File: src/rtl/perf_pkg.sv
// perf_pkg: register offsets, CTRL/CFG bit positions and the per-channel
// configuration struct shared by the performance counter bank.
package perf_pkg;

  localparam logic [7:0] PERF_CTRL      = 8'h00;
  localparam logic [7:0] PERF_STATUS    = 8'h04;
  localparam logic [7:0] PERF_IRQMASK   = 8'h08;
  localparam logic [7:0] PERF_CFG_BASE  = 8'h40;
  localparam logic [7:0] PERF_SNAP_BASE = 8'h80;

  localparam int CTRL_GEN  = 0;
  localparam int CTRL_CLR  = 1;
  localparam int CTRL_SNAP = 2;

  localparam int CFG_EVSEL_LSB = 0;
  localparam int CFG_EN        = 8;
  localparam int CFG_NOSTALL   = 9;

  // evsel is sized for the largest event count (16); the top level masks
  // writes down to EVSEL_W bits so the unused upper bits always read 0.
  typedef struct packed {
    logic       nostall;
    logic       en;
    logic [3:0] evsel;
  } perf_cfg_t;

  function automatic logic [31:0] cfg_to_word(input perf_cfg_t c);
    logic [31:0] w;
    w = '0;
    w[CFG_EVSEL_LSB +: 4] = c.evsel;
    w[CFG_EN]             = c.en;
    w[CFG_NOSTALL]        = c.nostall;
    return w;
  endfunction

endpackage

File: src/rtl/perf_counter_chan.sv
// perf_counter_chan: one live event counter plus its snapshot register.
// Handles event select, stall gating, wrap with overflow pulse, word
// preload, and the bank-wide CLR/SNAP strobes.
module perf_counter_chan
  import perf_pkg::*;
#(
  parameter int CTR_WIDTH = 32
) (
  input  logic                 CLK,
  input  logic                 reset_n,
  input  logic                 gen,
  input  perf_cfg_t            cfg,
  input  logic [15:0]          events,
  input  logic                 stall,
  input  logic                 clr,
  input  logic                 snap,
  input  logic                 wr_lo,
  input  logic                 wr_hi,
  input  logic [31:0]          wdata,
  output logic [CTR_WIDTH-1:0] snap_val,
  output logic                 ovf
);

  localparam bit HAS_HI = (CTR_WIDTH > 32);

  logic [CTR_WIDTH-1:0] live;
  logic [CTR_WIDTH-1:0] live_d;
  logic [63:0]          pre_ext;
  logic                 inc;
  logic                 preload;

  // events is zero-padded above NUM_EVENTS, so out-of-range selects count nothing
  assign inc     = gen & cfg.en & events[cfg.evsel] & (~cfg.nostall | ~stall);
  assign preload = wr_lo | (wr_hi & HAS_HI);
  assign ovf     = inc & ~clr & ~preload & (&live);

  // merge the written word into the current value for preload
  always_comb begin
    pre_ext = 64'(live);
    if (wr_lo) pre_ext[31:0]  = wdata;
    if (wr_hi) pre_ext[63:32] = wdata;
  end

  // next live value: CLR over preload over increment
  always_comb begin
    live_d = live;
    if (clr)          live_d = '0;
    else if (preload) live_d = pre_ext[CTR_WIDTH-1:0];
    else if (inc)     live_d = live + 1'b1;
  end

  // live counter and snapshot; snapshot takes the pre-edge (pre-clear) value
  always_ff @(posedge CLK or negedge reset_n) begin
    if (!reset_n) begin
      live     <= '0;
      snap_val <= '0;
    end else begin
      live <= live_d;
      if (snap) snap_val <= live;
    end
  end

  if (CTR_WIDTH < 64) begin : g_unused
    logic unused_pre_hi;
    assign unused_pre_hi = ^pre_ext[63:CTR_WIDTH];
  end

endmodule

File: src/rtl/perf_counter_bank.sv
// perf_counter_bank: memory-mapped bank of NUM_CTRS event counters with
// global enable, atomic snapshot, clear and sticky W1C overflow status.
// Optional overflow interrupt and IRQMASK register with PERF_OVF_IRQ_EN.
module perf_counter_bank
  import perf_pkg::*;
#(
  parameter int NUM_CTRS   = 4,
  parameter int CTR_WIDTH  = 32,
  parameter int NUM_EVENTS = 8
) (
  input  logic                  CLK,
  input  logic                  reset_n,
  input  logic [NUM_EVENTS-1:0] events,
  input  logic                  Stall,
  input  logic [7:0]            addr,
  input  logic                  rd_en,
  input  logic                  wr_en,
  input  logic [31:0]           wdata,
  output logic [31:0]           rdata,
  output logic                  rvalid
`ifdef PERF_OVF_IRQ_EN
  ,
  output logic                  ovf_irq
`endif
);

  localparam int         EVSEL_W    = $clog2(NUM_EVENTS);
  localparam logic [3:0] EVSEL_MASK = 4'((1 << EVSEL_W) - 1);

  logic                 gen_q;
  logic [NUM_CTRS-1:0]  status_q;
  logic [NUM_CTRS-1:0]  status_clr;
  logic [NUM_CTRS-1:0]  ovf_vec;
  logic [NUM_CTRS-1:0]  wr_lo_vec;
  logic [NUM_CTRS-1:0]  wr_hi_vec;
  perf_cfg_t            cfg_q    [NUM_CTRS];
  logic [CTR_WIDTH-1:0] snap_vec [NUM_CTRS];
  logic [15:0]          ev_ext;
  logic [2:0]           cfg_idx;
  logic [2:0]           snap_idx;
  logic                 hit_ctrl, hit_status, hit_cfg, hit_snap;
  logic                 do_clr, do_snap;
  logic [31:0]          rd_mux;
  logic [63:0]          snap_word;
  logic                 unused_addr;

  assign ev_ext      = 16'(events);
  assign cfg_idx     = addr[4:2];
  assign snap_idx    = addr[5:3];
  assign hit_ctrl    = (addr[7:2] == PERF_CTRL[7:2]);
  assign hit_status  = (addr[7:2] == PERF_STATUS[7:2]);
  assign hit_cfg     = (addr[7:5] == PERF_CFG_BASE[7:5]) && (int'(cfg_idx) < NUM_CTRS);
  assign hit_snap    = (addr[7:6] == PERF_SNAP_BASE[7:6]) && (int'(snap_idx) < NUM_CTRS);
  assign do_clr      = wr_en & hit_ctrl & wdata[CTRL_CLR];
  assign do_snap     = wr_en & hit_ctrl & wdata[CTRL_SNAP];
  assign status_clr  = (wr_en && hit_status) ? wdata[NUM_CTRS-1:0] : '0;
  assign unused_addr = ^addr[1:0];

  for (genvar g = 0; g < NUM_CTRS; g++) begin : g_chan
    assign wr_lo_vec[g] = wr_en & hit_snap & ~addr[2] & (int'(snap_idx) == g);
    assign wr_hi_vec[g] = wr_en & hit_snap &  addr[2] & (int'(snap_idx) == g);

    perf_counter_chan #(.CTR_WIDTH(CTR_WIDTH)) u_chan (
      .CLK      (CLK),
      .reset_n  (reset_n),
      .gen      (gen_q),
      .cfg      (cfg_q[g]),
      .events   (ev_ext),
      .stall    (Stall),
      .clr      (do_clr),
      .snap     (do_snap),
      .wr_lo    (wr_lo_vec[g]),
      .wr_hi    (wr_hi_vec[g]),
      .wdata    (wdata),
      .snap_val (snap_vec[g]),
      .ovf      (ovf_vec[g])
    );
  end

  // CTRL, sticky STATUS (a same-edge overflow beats W1C) and CFG registers
  always_ff @(posedge CLK or negedge reset_n) begin
    if (!reset_n) begin
      gen_q    <= 1'b0;
      status_q <= '0;
      for (int i = 0; i < NUM_CTRS; i++) cfg_q[i] <= '0;
    end else begin
      if (wr_en && hit_ctrl) gen_q <= wdata[CTRL_GEN];
      status_q <= (status_q & ~status_clr) | ovf_vec;
      for (int i = 0; i < NUM_CTRS; i++) begin
        if (wr_en && hit_cfg && (int'(cfg_idx) == i)) begin
          cfg_q[i].evsel   <= wdata[CFG_EVSEL_LSB +: 4] & EVSEL_MASK;
          cfg_q[i].en      <= wdata[CFG_EN];
          cfg_q[i].nostall <= wdata[CFG_NOSTALL];
        end
      end
    end
  end

`ifdef PERF_OVF_IRQ_EN
  logic                hit_irqmask;
  logic [NUM_CTRS-1:0] irqmask_q;

  assign hit_irqmask = (addr[7:2] == PERF_IRQMASK[7:2]);

  // interrupt mask and registered interrupt, one cycle behind STATUS
  always_ff @(posedge CLK or negedge reset_n) begin
    if (!reset_n) begin
      irqmask_q <= '0;
      ovf_irq   <= 1'b0;
    end else begin
      if (wr_en && hit_irqmask) irqmask_q <= wdata[NUM_CTRS-1:0];
      ovf_irq <= |(status_q & irqmask_q);
    end
  end
`endif

  // read mux over current register state, so a same-cycle write is not visible
  always_comb begin
    rd_mux    = '0;
    snap_word = '0;
    if (hit_ctrl) begin
      rd_mux[CTRL_GEN] = gen_q;
    end else if (hit_status) begin
      rd_mux[NUM_CTRS-1:0] = status_q;
`ifdef PERF_OVF_IRQ_EN
    end else if (hit_irqmask) begin
      rd_mux[NUM_CTRS-1:0] = irqmask_q;
`endif
    end else if (hit_cfg) begin
      for (int i = 0; i < NUM_CTRS; i++)
        if (int'(cfg_idx) == i) rd_mux = cfg_to_word(cfg_q[i]);
    end else if (hit_snap) begin
      for (int i = 0; i < NUM_CTRS; i++)
        if (int'(snap_idx) == i) snap_word = 64'(snap_vec[i]);
      rd_mux = addr[2] ? snap_word[63:32] : snap_word[31:0];
    end
  end

  // one-cycle read response; rdata holds between reads
  always_ff @(posedge CLK or negedge reset_n) begin
    if (!reset_n) begin
      rdata  <= '0;
      rvalid <= 1'b0;
    end else begin
      rvalid <= rd_en;
      if (rd_en) rdata <= rd_mux;
    end
  end

endmodule

File: config.mk
export PLATFORM = asap7
export DESIGN_NAME = perf_counter_bank
export DESIGN_NICKNAME = d
export VERILOG_FILES = /design/src/rtl/perf_pkg.sv /design/src/rtl/perf_counter_chan.sv /design/src/rtl/perf_counter_bank.sv
export SDC_FILE = /design/constraint.sdc
export NUM_CORES = 1
export LEC_CHECK = 0
export ABC_AREA = 1
export BUFFER_PORTS_ARGS = -buffer_cell BUFx2_ASAP7_75t_R
export CAP_MARGIN = 10
export CORE_MARGIN = 1.2
export CORE_UTILIZATION = 33
export CORNER = BC
export CTS_BUF_LIST = BUFx2_ASAP7_75t_R BUFx4_ASAP7_75t_R BUFx8_ASAP7_75t_R
export DETAILED_ROUTE_END_ITERATION = 10
export GPL_ROUTABILITY_DRIVEN = 0
export PLACE_DENSITY = 0.5
export SYNTH_ARGS = -nofsm -noshare
export SYNTH_HDL_FRONTEND = slang
export SYNTH_SLANG_ARGS = --single-unit
File: constraint.sdc
# times in ps, capacitances in fF
create_clock -name CLK -period 630 [get_ports CLK]
set_input_delay 94.5 -clock CLK [delete_from_list [all_inputs] [get_ports CLK]]
set_output_delay 94.5 -clock CLK [all_outputs]
set_load 2 [all_outputs]
* After elaboration in Yosys (flattened, before gate mapping)
Index checks and enable logic that the tools add are counted.
W data, S select, Z words.
** Word-level totals
- Input port bits :: 53
- Output and inout bits :: 33
- Logic and storage cells :: 150
- Register bits after elaboration :: 314
** Cells by class
- Magnitude comparators :: 6
- Mux-type cells :: 36
- Add/sub/neg operators :: 4
- Bitwise operators :: 51
- Equality and inequality tests :: 9
- Reduce and logical (&&, ||, !) cells :: 20
** Operators by type and width (count)
- $mux W32 :: 19
- $mux W64 :: 3
- $add A32 B1 Y32 const B :: 4
- $reduce_and A32 Y1 :: 4
- $and A1 B1 Y1 :: 33
- $mux W31 :: 1
- $mux W28 :: 1
- $lt A3 B5 Y1 const B :: 4
- $bmux W1 S3 :: 4
- $eq A3 B3 Y1 const B :: 4
- $reduce_bool A3 Y1 :: 4
- $not A1 Y1 :: 11
- $mux W10 :: 1
- $eq A3 B2 Y1 const B :: 3
- $logic_and A1 B1 Y1 :: 9
- $mux W4 :: 2
- $eq A6 B1 Y1 const B :: 1
- $logic_not A3 Y1 :: 2
- $logic_not A6 Y1 :: 1
- $lt A3 B3 Y1 const B :: 2
- $mux W1 :: 5
- $and A4 B4 Y4 :: 1
- $not A4 Y4 :: 1
- $or A1 B1 Y1 :: 4
- other kinds (2) :: 2

* Longest topological paths before layout
Gate-level depths: netlist (run 1).
- Word-level depth :: 10
- Mapped depth :: 13
- Gate-level depth less buffers :: 10

* Cells and area by module
A second synthesis (run 1) with hierarchy kept.
** Unflattened totals
- Cell total of the unflattened synthesis :: 2489
- Area total of the unflattened synthesis :: 329.041 sq um
** Modules (own cells, without submodules)
- perf_counter_chan :: area an instance 67.083 sq um, cells each 506, times used 4, seq. area each 24.261 sq um
- perf_counter_bank :: area an instance 60.711 sq um, cells each 465, times used 1, seq. area each 21.987 sq um

* Worst setup path after synthesis (run 1)
No wires, ideal clock.
- Path type :: input-to-reg
- Start point :: in addr[3]
- End point :: reg g_chan[0].u_chan.live[14]
- Library setup time :: 15.3 ps
- Arrival :: 262.5 ps
- Stages on the path :: 12
- Path slack :: 352.2 ps
- Path buffers :: 3
- Data required time :: 614.7 ps
- Cell sequence :: BUFx4f > INVx2 > NAND2x1 > INVx1 > NAND3x2 > AND2x4 > NAND2x2 > INVx3 > BUFx12f > BUFx12f > NAND2x2 > OAI21x1
** On the way
- Cells in the longest elaborated chain, start to end :: 7
- Elaborated cells on any way between the ends :: 12
- Those cells by class :: order compare (1); mux (2); bitwise (5); reduce/logical (4)
** RTL lines
- start: declaration :: line perf_counter_bank.sv:15 : input logic [7:0] addr,
- $lt A3 B3 Y1 :: line perf_counter_bank.sv:53 : assign hit_snap = (addr[7:6] == PERF_SNAP_BASE[7:6]) && (int'(snap_idx) < NUM_CTRS);
- $logic_and A1 B1 Y1 :: line perf_counter_bank.sv:53
- $and A1 B1 Y1
- $and A1 B1 Y1 (2 in a row) :: line perf_counter_bank.sv:60 : assign wr_lo_vec[g] = wr_en & hit_snap & ~addr[2] & (int'(snap_idx) == g);
- $mux W32 :: line perf_counter_chan.sv:48 : else if (preload) live_d = pre_ext[CTR_WIDTH-1:0];
- $mux W32 :: line perf_counter_chan.sv:47 : if (clr) live_d = '0;
- end signal: assignment :: line perf_counter_chan.sv:58 : live <= live_d;
- end: declaration :: line perf_counter_chan.sv:26 : logic [CTR_WIDTH-1:0] live;
Parallel ways exist; a longest one is shown, timed or not.
A chain may end at the register's enable or synchronous reset.

* Worst setup path after layout (run 1)
- Start point :: in addr[3]
- End point :: reg g_chan[0].u_chan.live[27]
Same word-level chain as after synthesis.

==> run metrics, run 1 <==
status=finished, violations left; violated checks=max-slew violations; FF+latch area=around 120 sq um; gr usage total=a little under a tenth; CP max FO=36; diodes inserted=0; Setup Buffers After CTS=0; Num Clock Sinks=roughly 310; startpoint types=primary input; internal cell power=0.00146 W; Chip Height=33.2 microns; setup TNS=0 ps; Port Buf Inserts=83; fillers=roughly 4600; Vias=around 22000; vias in the first global route=approximately 20000; Lkg Pwr=178 nW; HPWL Detailed=approximately 6300 microns; worst slew pin tran=approximately 360 ps; Crit Path Class=in2reg; Clock Path Buffers=3; Yosys reg bits=~310; FP Rows=113; Worst Setup End Kind=register; PwrDens=6510 nW/um^2; post-synthesis cell count=approximately 2400; Most common cell on crit path=NAND2x1; # Max-Cap Violations=0; CTS Buf Count=between 40 and 50; Area Overhead vs Synth=10.5%; core box area=936 sq um; Slew Viols, Final=47; RSZ-0062 raised after global routing=no; Slew headroom=-13.9%; multi-input logic area=around 170 sq um; synthesized area per cell=roughly 0.13 sq um; Final Cycle Share=between 60% and 70%; Root Buffer Master=BUFx8; H-tree level count=2; share of cells above drive strength 1=14.9%; Reg2Reg Launch Point=cfg_q[13]; share of total power in the clock network=about a third; Hold Crit Class=in2async; Comb pwr share=between 20 and 30%; die footprint=~1100 sq um; Worst Skew=around 4.6 ps; Routed Antenna Nets=0; largest net degree at the start of global routing=about 110; Crit path largest cell delay=~87 ps; Hold Buf Count CTS=0; Ys Warns=1; Max Clk Rate=about 2.5 GHz; post-DR wirelength/cell=2.82 microns; final number of setup-violating endpoints=0; DRC Markers=0; nets=between 2000 and 3000; crit path from=addr[3]; Switching Fraction=35.0%; worst skew pair latency=around 66 ps; Initial Util=33.4%; slowest CP cell=INVx2; routed vias/inst=roughly 7.4; WL final=~8600 microns; first-pass GRT wire length=12500 microns; IO Pins=86; clk slew on worst S/H paths=roughly 11 ps; Psw=a little under 0.0008 W; Mapped Area=around 310 sq um; drt first pass iters=4; GRT overflow=0; Final Core Density=between 30 and 40%; sequential share of power=between 30 and 40%; sequential-to-total area share from yosys stat=between 30% and 40%; CTS tree=done; Final Hold Viols=0; DIE WIDTH=around 33 microns; data arrival time of the worst path=about 450 ps; DRT iter0 DRCs=about 540; CP cell instances=BUFx2 -> INVx2 -> NAND2x1 -> BUFx3 -> INVx1 -> NAND3x2 -> INVx2 -> NAND2x1 -> NAND2x1 -> OAI21x1; Worst EP required=679 ps; Period minus WS final=roughly 400 ps; IR drop worst, VDD=1860 uV; Post-CTS Resized=0; Yosys cell types=40
## through the flow
step	worst slack [ps]	total power (W)	std cells	hold WS [ps]	cell area [sq um]
floorplan	352	0.00143	2685	40.5	326
global placement	172	0.00152	2955	42.0	333
detailed placement	173	0.00152	2958	42.2	334
CTS	242	0.00226	3034	20.0	345
global route	227	0.00232	3034	21.7	345
finish	231	0.00225	3034	25.8	345
## synthesized netlist by cell type (all sizes together)
cell type / n / area, sq um
AND3: 25 / 2.19
AOI211: 6 / 1.05
AND2: 48 / 4.26
NOR2: 412 / 36.2
OA221: 1 / 0.233
AO22: 10 / 1.31
DFFASRHQN: 314 / 119
XOR2: 43 / 6.90
AOI221: 1 / 0.204
OA22: 44 / 6.42
NAND2: 363 / 32.7
OA21: 41 / 4.18
TIEHI: 1 / 0.0437
OR4: 15 / 1.53
AO32: 4 / 0.467
AOI21: 109 / 12.7
OR2: 18 / 1.57
OAI21: 226 / 26.4
INV: 269 / 12.1
OR3: 3 / 0.262
OAI22: 2 / 0.292
NAND3: 70 / 11.5
XNOR2: 1 / 0.160
AND4: 20 / 2.06
AO21: 202 / 17.7
BUF: 112 / 9.21
NOR3: 3 / 0.481
AOI22: 9 / 1.31
## critical path: cells and delay by family
family                 cells  cell delay [ps]
buffers and inverters      5              178
and+or+nand+nor            4              119
AOI/OAI and AO/OA          1               10
## final cells by class
class | count | area share (%)
well taps | 283 | 2.39
multi-input cells | 1676 | 49.9
flip-flops and latches | 314 | 34.5
clock buffers | 70 | 3.14
repair buffers | 102 | 2.49
clock inverters | 6 | 0.110
inverters | 269 | 3.49
tie cells | 314 | 3.98
## cell usage in the layout, fill, tap and decap left out, drive strengths merged, types with 4 or more instances in the layout
cell type / count
NOR2: 412
AOI211: 6
OAI21: 226
OA22: 44
AO22: 10
AND2: 48
AND4: 20
XOR2: 43
NAND3: 70
OR4: 15
AOI21: 109
BUF: 172
AO32: 4
OA21: 41
INV: 275
AOI22: 9
TIEHI: 314
OR2: 18
NAND2: 363
DFFASRHQN: 314
AND3: 25
AO21: 202
## metal layers
layer	routed length, microns	share of wire (%)	GRT usage [%]
M7	0	0	0
M6	0	0	0
M3	4050	47	17.9
M5	169	2.0	1.45
M4	633	7.4	1.97
M2	3700	43	23.3
## cell families (layout without fill, tap and decap cells)
| kind of cell | Yosys count | after routing | share of synthesized area, % |
|---|---|---|---|
| other | 1 | 314 | 0.0140 |
| xor gates and xnor gates | 44 | 44 | 2.26 |
| DFF | 314 | 314 | 38.1 |
| and+or+nand+nor | 977 | 977 | 29.7 |
| buffers and inverters | 381 | 447 | 6.81 |
| AOI/OAI and AO/OA | 655 | 655 | 23.1 |
## power by group through the flow
stage | combinational, W | clock [W] | sequential, W
after floorplan | 0.000579 | 0 | 0.000853
after global placement | 0.000628 | 0 | 0.000890
after detailed placement | 0.000634 | 0 | 0.000890
after CTS | 0.000637 | 0.000740 | 0.000879
after global routing | 0.000669 | 0.000766 | 0.000888
final | 0.000638 | 0.000727 | 0.000880
## path summary, 6_finish.rpt
check | end | slack (ps) | cells past startpoint
setup / recovery | g_chan[0].u_chan.live[27] | 231 | 10
hold / removal | g_chan[1].u_chan.snap_val[30] | 26 | 1
setup reg to reg | g_chan[1].u_chan.live[0] | 258 | 9
hold reg to reg | g_chan[2].u_chan.live[2] | 42 | 1
max in group asynchronous | cfg_q[0] | 425 | 2
min in group CLK | g_chan[2].u_chan.live[2] | 42 | 1
## flip-flops by register name, indices dropped and copies added, names as in the netlist
register and cells:
g_chan.u_chan.live 128, g_chan.u_chan.snap_val 128, rdata 32, cfg_q 20
status_q 4, gen_q 1, rvalid 1
No activity file was read; power rests on OpenSTA's default activity.
==> run 2, diff against run 1 <==
--- a/config.mk
+++ b/config.mk
@@ -5,7 +5,7 @@
 export SDC_FILE = /design/constraint.sdc
 export NUM_CORES = 1
 export LEC_CHECK = 0
-export ABC_AREA = 1
+export ABC_AREA = 0
 export BUFFER_PORTS_ARGS = -buffer_cell BUFx2_ASAP7_75t_R
 export CAP_MARGIN = 10
 export CORE_MARGIN = 1.2
@@ -14,7 +14,7 @@
 export CTS_BUF_LIST = BUFx2_ASAP7_75t_R BUFx4_ASAP7_75t_R BUFx8_ASAP7_75t_R
 export DETAILED_ROUTE_END_ITERATION = 10
 export GPL_ROUTABILITY_DRIVEN = 0
-export PLACE_DENSITY = 0.5
+export PLACE_DENSITY = 0.52
 export SYNTH_ARGS = -nofsm -noshare
 export SYNTH_HDL_FRONTEND = slang
 export SYNTH_SLANG_ARGS = --single-unit
==> constraint.sdc (replaced) <==
# times in ps, capacitances in fF
create_clock -name CLK -period 340 [get_ports CLK]
set_input_delay 51 -clock CLK [delete_from_list [all_inputs] [get_ports CLK]]
set_output_delay 51 -clock CLK [all_outputs]
set_load 2 [all_outputs]
==> run metrics, run 2 <==
setup TNS=0 ps; Mapped Area=approximately 260 sq um; FP Rows=between 100 and 150; RSZ-0062 raised after global routing=no; post-synthesis cell count=~1900; largest net degree at the start of global routing=about 110; most frequent cell after synthesis=DFFASRHQNx1; Final WS setup=36.3 ps; ys async rst share=100%; post-DR wirelength/cell=3.02 microns; crit path from=g_chan[1].u_chan.live[5]; DIE WIDTH=a little over 30 microns; Crit Path Class=reg2reg; Slew Viols, Final=0; CTS Buf Count=40; Hold Crit Class=in2async; data arrival time of the worst path=362 ps; Yosys top cell by area=DFFASRHQNx1; startpoint types=register; Reg2Reg Launch Point=g_chan[1].u_chan.live[5]; synthesized area per cell=around 0.14 sq um; Worst EP required=approximately 400 ps; ys flop type=DFFASRHQNx1; GRT overflow=0; HPWL Detailed=between 5000 and 6000 microns; Post-CTS Resized=0; FF+latch area=119 sq um; Final Hold Viols=0; Slew headroom=between 30 and 40%; Routed Antenna Nets=0; CTS tree=done; Finished Cell Area=between 200 and 300 sq um; Place WS=between 30 and 40 ps; Vias=between 20000 and 25000; placed cell count=roughly 2400; top cells by area, synth=DFFASRHQNx1 45%, OA21x2 5.7%, NAND2x1 4.7%; worst slew pin tran=194 ps; H-tree level count=2; DRC Markers=0; leading cell types in the layout, fill and taps excluded=314 x DFFASRHQNx1, 314 x TIEHIx1, 157 x INVx1; routed vias/inst=~8; CP max FO=7; Root Buffer Master=BUFx8; slowest CP cell=DFFASRHQNx1; CP cell instances=OR4x1 -> OR4x1 -> OR2x2 -> OR5x1 -> OR5x1 -> AO32x1 -> AO32x1; Ys Warns=1; die footprint=between 900 and 1000 sq um; gr usage total=under 10%; multi-input logic area=around 130 sq um; first-pass GRT wire length=about 11000 microns; WL final=7610 microns; worst skew pair latency=approximately 65 ps; vias in the first global route=between 15000 and 20000; Register-to-Register Path Depth=7; Yosys top cell area share=~45%; Lkg Pwr=approximately 160 nW; status=complete, no violations; nets=about 2300; # Max-Cap Violations=0; share of cells above drive strength 1=a little under 30%; Area Overhead vs Synth=13.0%; Chip Height=around 30 microns; PwrDens=12100 nW/um^2; IR drop worst, VDD=around 3800 uV; Crit path largest cell delay=58 ps; final number of setup-violating endpoints=0; Non-Filler Instances=2518; Period minus WS final=304 ps; sequential-to-total area share from yosys stat=45.0%; diodes inserted=0; core box area=~800 sq um; Clock Path Buffers=3; clk slew on worst S/H paths=11 ps; Total Power=0.00363 W; Synth top cells by count=314 x DFFASRHQNx1, 157 x INVx1, 147 x OA21x2; DRT iter0 DRCs=615; Max Clk Rate=3.29 GHz; Yosys reg bits=between 300 and 400; Setup Buffers After CTS=0; top flop regs=g_chan.u_chan.live: 128 flops, g_chan.u_chan.snap_val: 128 flops, rdata: 32 flops; Initial Util=roughly a third; fillers=around 4000; drt first pass iters=4; IO Pins=between 80 and 90; Port Buf Inserts=83; Post-DP Area=approximately 290 sq um; Worst Skew=around 4.3 ps; Yosys cell types=32; Final Cycle Share=89.3%; Worst Setup End Kind=register; Num Clock Sinks=314
run 2: metal layers:
| metal | GRT usage [%] | wire [microns] | up-vias | share of wire, % |
|---|---|---|---|---|
| M3 | 18.4 | 3550 | 1308 | 47 |
| M1 | - | - | 7046 | - |
| M2 | 24.1 | 3110 | 11800 | 41 |
| M6 | 0 | 0 | 0 | 0 |
| M5 | 1.52 | 155 | 0 | 2.0 |
| M4 | 2.51 | 789 | 124 | 10 |
| M7 | 0 | 0 | - | 0 |
run 2: final timing paths:
check,endpoint,slack [ps]
setup reg to reg,g_chan[1].u_chan.live[26],36
setup / recovery,g_chan[1].u_chan.live[26],36
min in group CLK,rvalid,9
hold / removal,g_chan[1].u_chan.snap_val[26],3
max in group asynchronous,cfg_q[1],164
hold reg to reg,g_chan[0].u_chan.snap_val[12],39
run 2: final cells by class:
class	count	share of cell area [%]
timing repair buffer	157	4.53
clock inverter	7	0.141
multi-input combinational	1248	43.1
sequential	314	39.8
inverter	157	2.30
tie	314	4.59
tap	261	2.55
clock buffer	60	3.00
run 2: per-stage QoR:
| step | hold WS [ps] | util (%) |
|---|---|---|
| global route | 2.98 | 37.7 |
| finish | 3.19 | 37.7 |
| global placement | 38.4 | 36.5 |
| detailed placement | 39.2 | 36.5 |
| CTS | 3.83 | 37.7 |
| floorplan | 34.1 | - |
run 2: report_power, final:
| part | internal (W) | switching (W) | total (W) |
|---|---|---|---|
| logic | 0.000428 | 0.000384 | 0.000813 |
| clock network | 0.000658 | 0.000523 | 0.00118 |
| registers | 0.00139 | 0.000242 | 0.00164 |
run 2: critical path: cells and delay by family (launching register included):
kind / cells / cell delay (ps)
AO/OA/AOI/OAI: 2 / 47
flip-flops: 1 / 58
AND/OR/NAND/NOR: 5 / 189
run 2: cells by family after synthesis:
| logic type | Yosys count | synth area share, % |
|---|---|---|
| buffers and inverters | 290 | 6.35 |
| flip-flops | 314 | 45.0 |
| other | 1 | 0.0165 |
| XOR/XNOR | 29 | 1.76 |
| AND/OR/NAND/NOR | 598 | 20.6 |
| AO/OA/AOI/OAI | 621 | 26.3 |
run 2: timing repair:
item	in CTS	in global routing
setup endpoints to repair	0	0
hold buffers	2	0
endpoints found under the hold margin	2	0
==> run 3, diff against run 2 <==
--- a/config.mk
+++ b/config.mk
@@ -12,9 +12,11 @@
 export CORE_UTILIZATION = 33
 export CORNER = BC
 export CTS_BUF_LIST = BUFx2_ASAP7_75t_R BUFx4_ASAP7_75t_R BUFx8_ASAP7_75t_R
+export CTS_CLUSTER_DIAMETER = 5
 export DETAILED_ROUTE_END_ITERATION = 10
 export GPL_ROUTABILITY_DRIVEN = 0
 export PLACE_DENSITY = 0.52
+export SKIP_CTS_REPAIR_TIMING = 1
 export SYNTH_ARGS = -nofsm -noshare
 export SYNTH_HDL_FRONTEND = slang
 export SYNTH_SLANG_ARGS = --single-unit
==> constraint.sdc (replaced) <==
# times in ps, capacitances in fF
create_clock -name CLK -period 340 [get_ports CLK]
set_input_delay 68 -clock CLK [delete_from_list [all_inputs] [get_ports CLK]]
set_output_delay 68 -clock CLK [all_outputs]
set_load 2 [all_outputs]
==> run metrics, run 3 (synthesis gave the netlist of run 2 again) <==
Worst Setup End Kind=register; Initial Util=roughly a third; status=complete, no violations; FP Rows=roughly 100; H-tree level count=2; vias in the first global route=17800; leading cell types in the layout, fill and taps excluded=314 x DFFASRHQNx1, 314 x TIEHIx1, 157 x INVx1; Comb pwr share=approximately a fifth; CTS Buf Count=58; Routed Antenna Nets=0; Period minus WS final=307 ps; sequential share of power=40.2%; Worst Skew=5.79 ps; r2r setup slk=between 30 and 40 ps; Crit path largest cell delay=~67 ps; share of cells above drive strength 1=between 30 and 40%; final number of setup-violating endpoints=0; crit path from=cfg_q[19]; IO Pins=between 80 and 90; largest net degree at the start of global routing=111; CP max FO=17; HPWL Detailed=around 5500 microns; top flop regs=g_chan.u_chan.live: 128 flops, g_chan.u_chan.snap_val: 128 flops, rdata: 32 flops; setup TNS=0 ps; Slew Viols, Final=0; post-DR wirelength/cell=~3.0 microns; gr usage total=under 10%; core box area=about 800 sq um; Switching Fraction=around 32%; slowest CP cell=DFFASRHQNx1; DRC Markers=0; IR drop worst, VDD=4640 uV; Slew headroom=around 62%; fillers=4049; routed vias/inst=just over 8; Num Clock Sinks=~310; CTS tree=done; Port Buf Inserts=a little over 80; clk slew on worst S/H paths=11 ps; Reg2Reg Launch Point=cfg_q[19]; Final Hold Viols=0; Worst EP required=392 ps; startpoint types=register; drt first pass iters=4; Final Cycle Share=approximately nine tenths; Area Overhead vs Synth=15.3%; top cell family by delay on the critical path=compound AO/OA/AOI/OAI gates; first-pass GRT wire length=11100 microns; Hold Crit Class=in2async; RSZ-0062 raised after global routing=no; Final WS setup=about 33 ps; CP cell instances=NAND2x1 -> OA211x2 -> OR4x1 -> OR4x1 -> AOI21x1 -> AO32x1; WP buf/inv=0; Max Clk Rate=approximately 3.3 GHz; Place WS=~23 ps; Clock Path Buffers=3; Root Buffer Master=BUFx8; die footprint=between 900 and 1000 sq um; share of total power in the clock network=roughly two fifths; diodes inserted=0; internal cell power=around 0.0028 W; Most common cell on crit path=OR4x1; hold slack=~8.4 ps; PwrDens=about 13000 nW/um^2; # Max-Cap Violations=0; DRT iter0 DRCs=around 500; reg2reg end=g_chan[0].u_chan.live[28]; Vias=20600; nets=~2300; Lkg Pwr=around 170 nW; DIE WIDTH=around 31 microns; worst slew pin tran=roughly 120 ps; Psw=roughly 0.0013 W; Chip Height=between 30 and 40 microns; Register-to-Register Path Depth=6; Crit Path Class=reg2reg; GRT overflow=0; data arrival time of the worst path=roughly 360 ps; WL final=about 7600 microns; worst skew pair latency=around 70 ps
-- run 3: cell types whose count changed in the layout (fill, tap and decap cells not counted), sizes merged --
cell	before	now
CKINVDC	0	1
INV	164	194
BUF	217	227
-- run 3: per-layer routing --
metal,vias up,GRT usage (%),wire length [microns]
M5,0,1.95,203
M4,157,2.45,792
M6,0,0,0
M7,-,0,0
M3,1418,17.9,3490
M1,7106,-,-
M2,11900,24.6,3160
-- run 3: power groups by stage --
stage                     clock (W)  combinational (W)  sequential [W]
after floorplan                   0           0.000687         0.00160
after detailed placement          0           0.000809         0.00165
after global placement            0           0.000803         0.00165
final                       0.00162           0.000816         0.00163
after global routing        0.00170           0.000852         0.00165
after CTS                   0.00164           0.000812         0.00163
-- run 3: through the flow --
stage	utilization [%]	cells	power, W	area, sq um
floorplan	-	2166	0.00229	278
global placement	36.6	2450	0.00245	290
detailed placement	36.6	2450	0.00246	290
CTS	38.4	2557	0.00408	305
global route	38.5	2559	0.00420	305
finish	38.5	2559	0.00407	305
-- run 3: worst max-delay path by stage --
stage	cells past startpoint	to
global placement	7	g_chan[0].u_chan.live[28]
detailed placement	7	g_chan[0].u_chan.live[28]
floorplan	8	g_chan[1].u_chan.live[26]
global route	6	g_chan[0].u_chan.live[22]
CTS	6	g_chan[0].u_chan.live[28]
finish	6	g_chan[0].u_chan.live[28]
-- run 3: final cells by class --
class | count | area (sq um) | share of cell area (%)
Tie cell | 314 | 13.7 | 4.50
Clock inverter | 38 | 3.38 | 1.11
Tap cell | 261 | 7.61 | 2.49
Clock buffer | 69 | 11.6 | 3.79
Multi-Input combinational cell | 1248 | 129 | 42.2
Inverter | 157 | 6.87 | 2.25
Sequential cell | 314 | 119 | 39.0
Timing Repair Buffer | 158 | 14.2 | 4.65
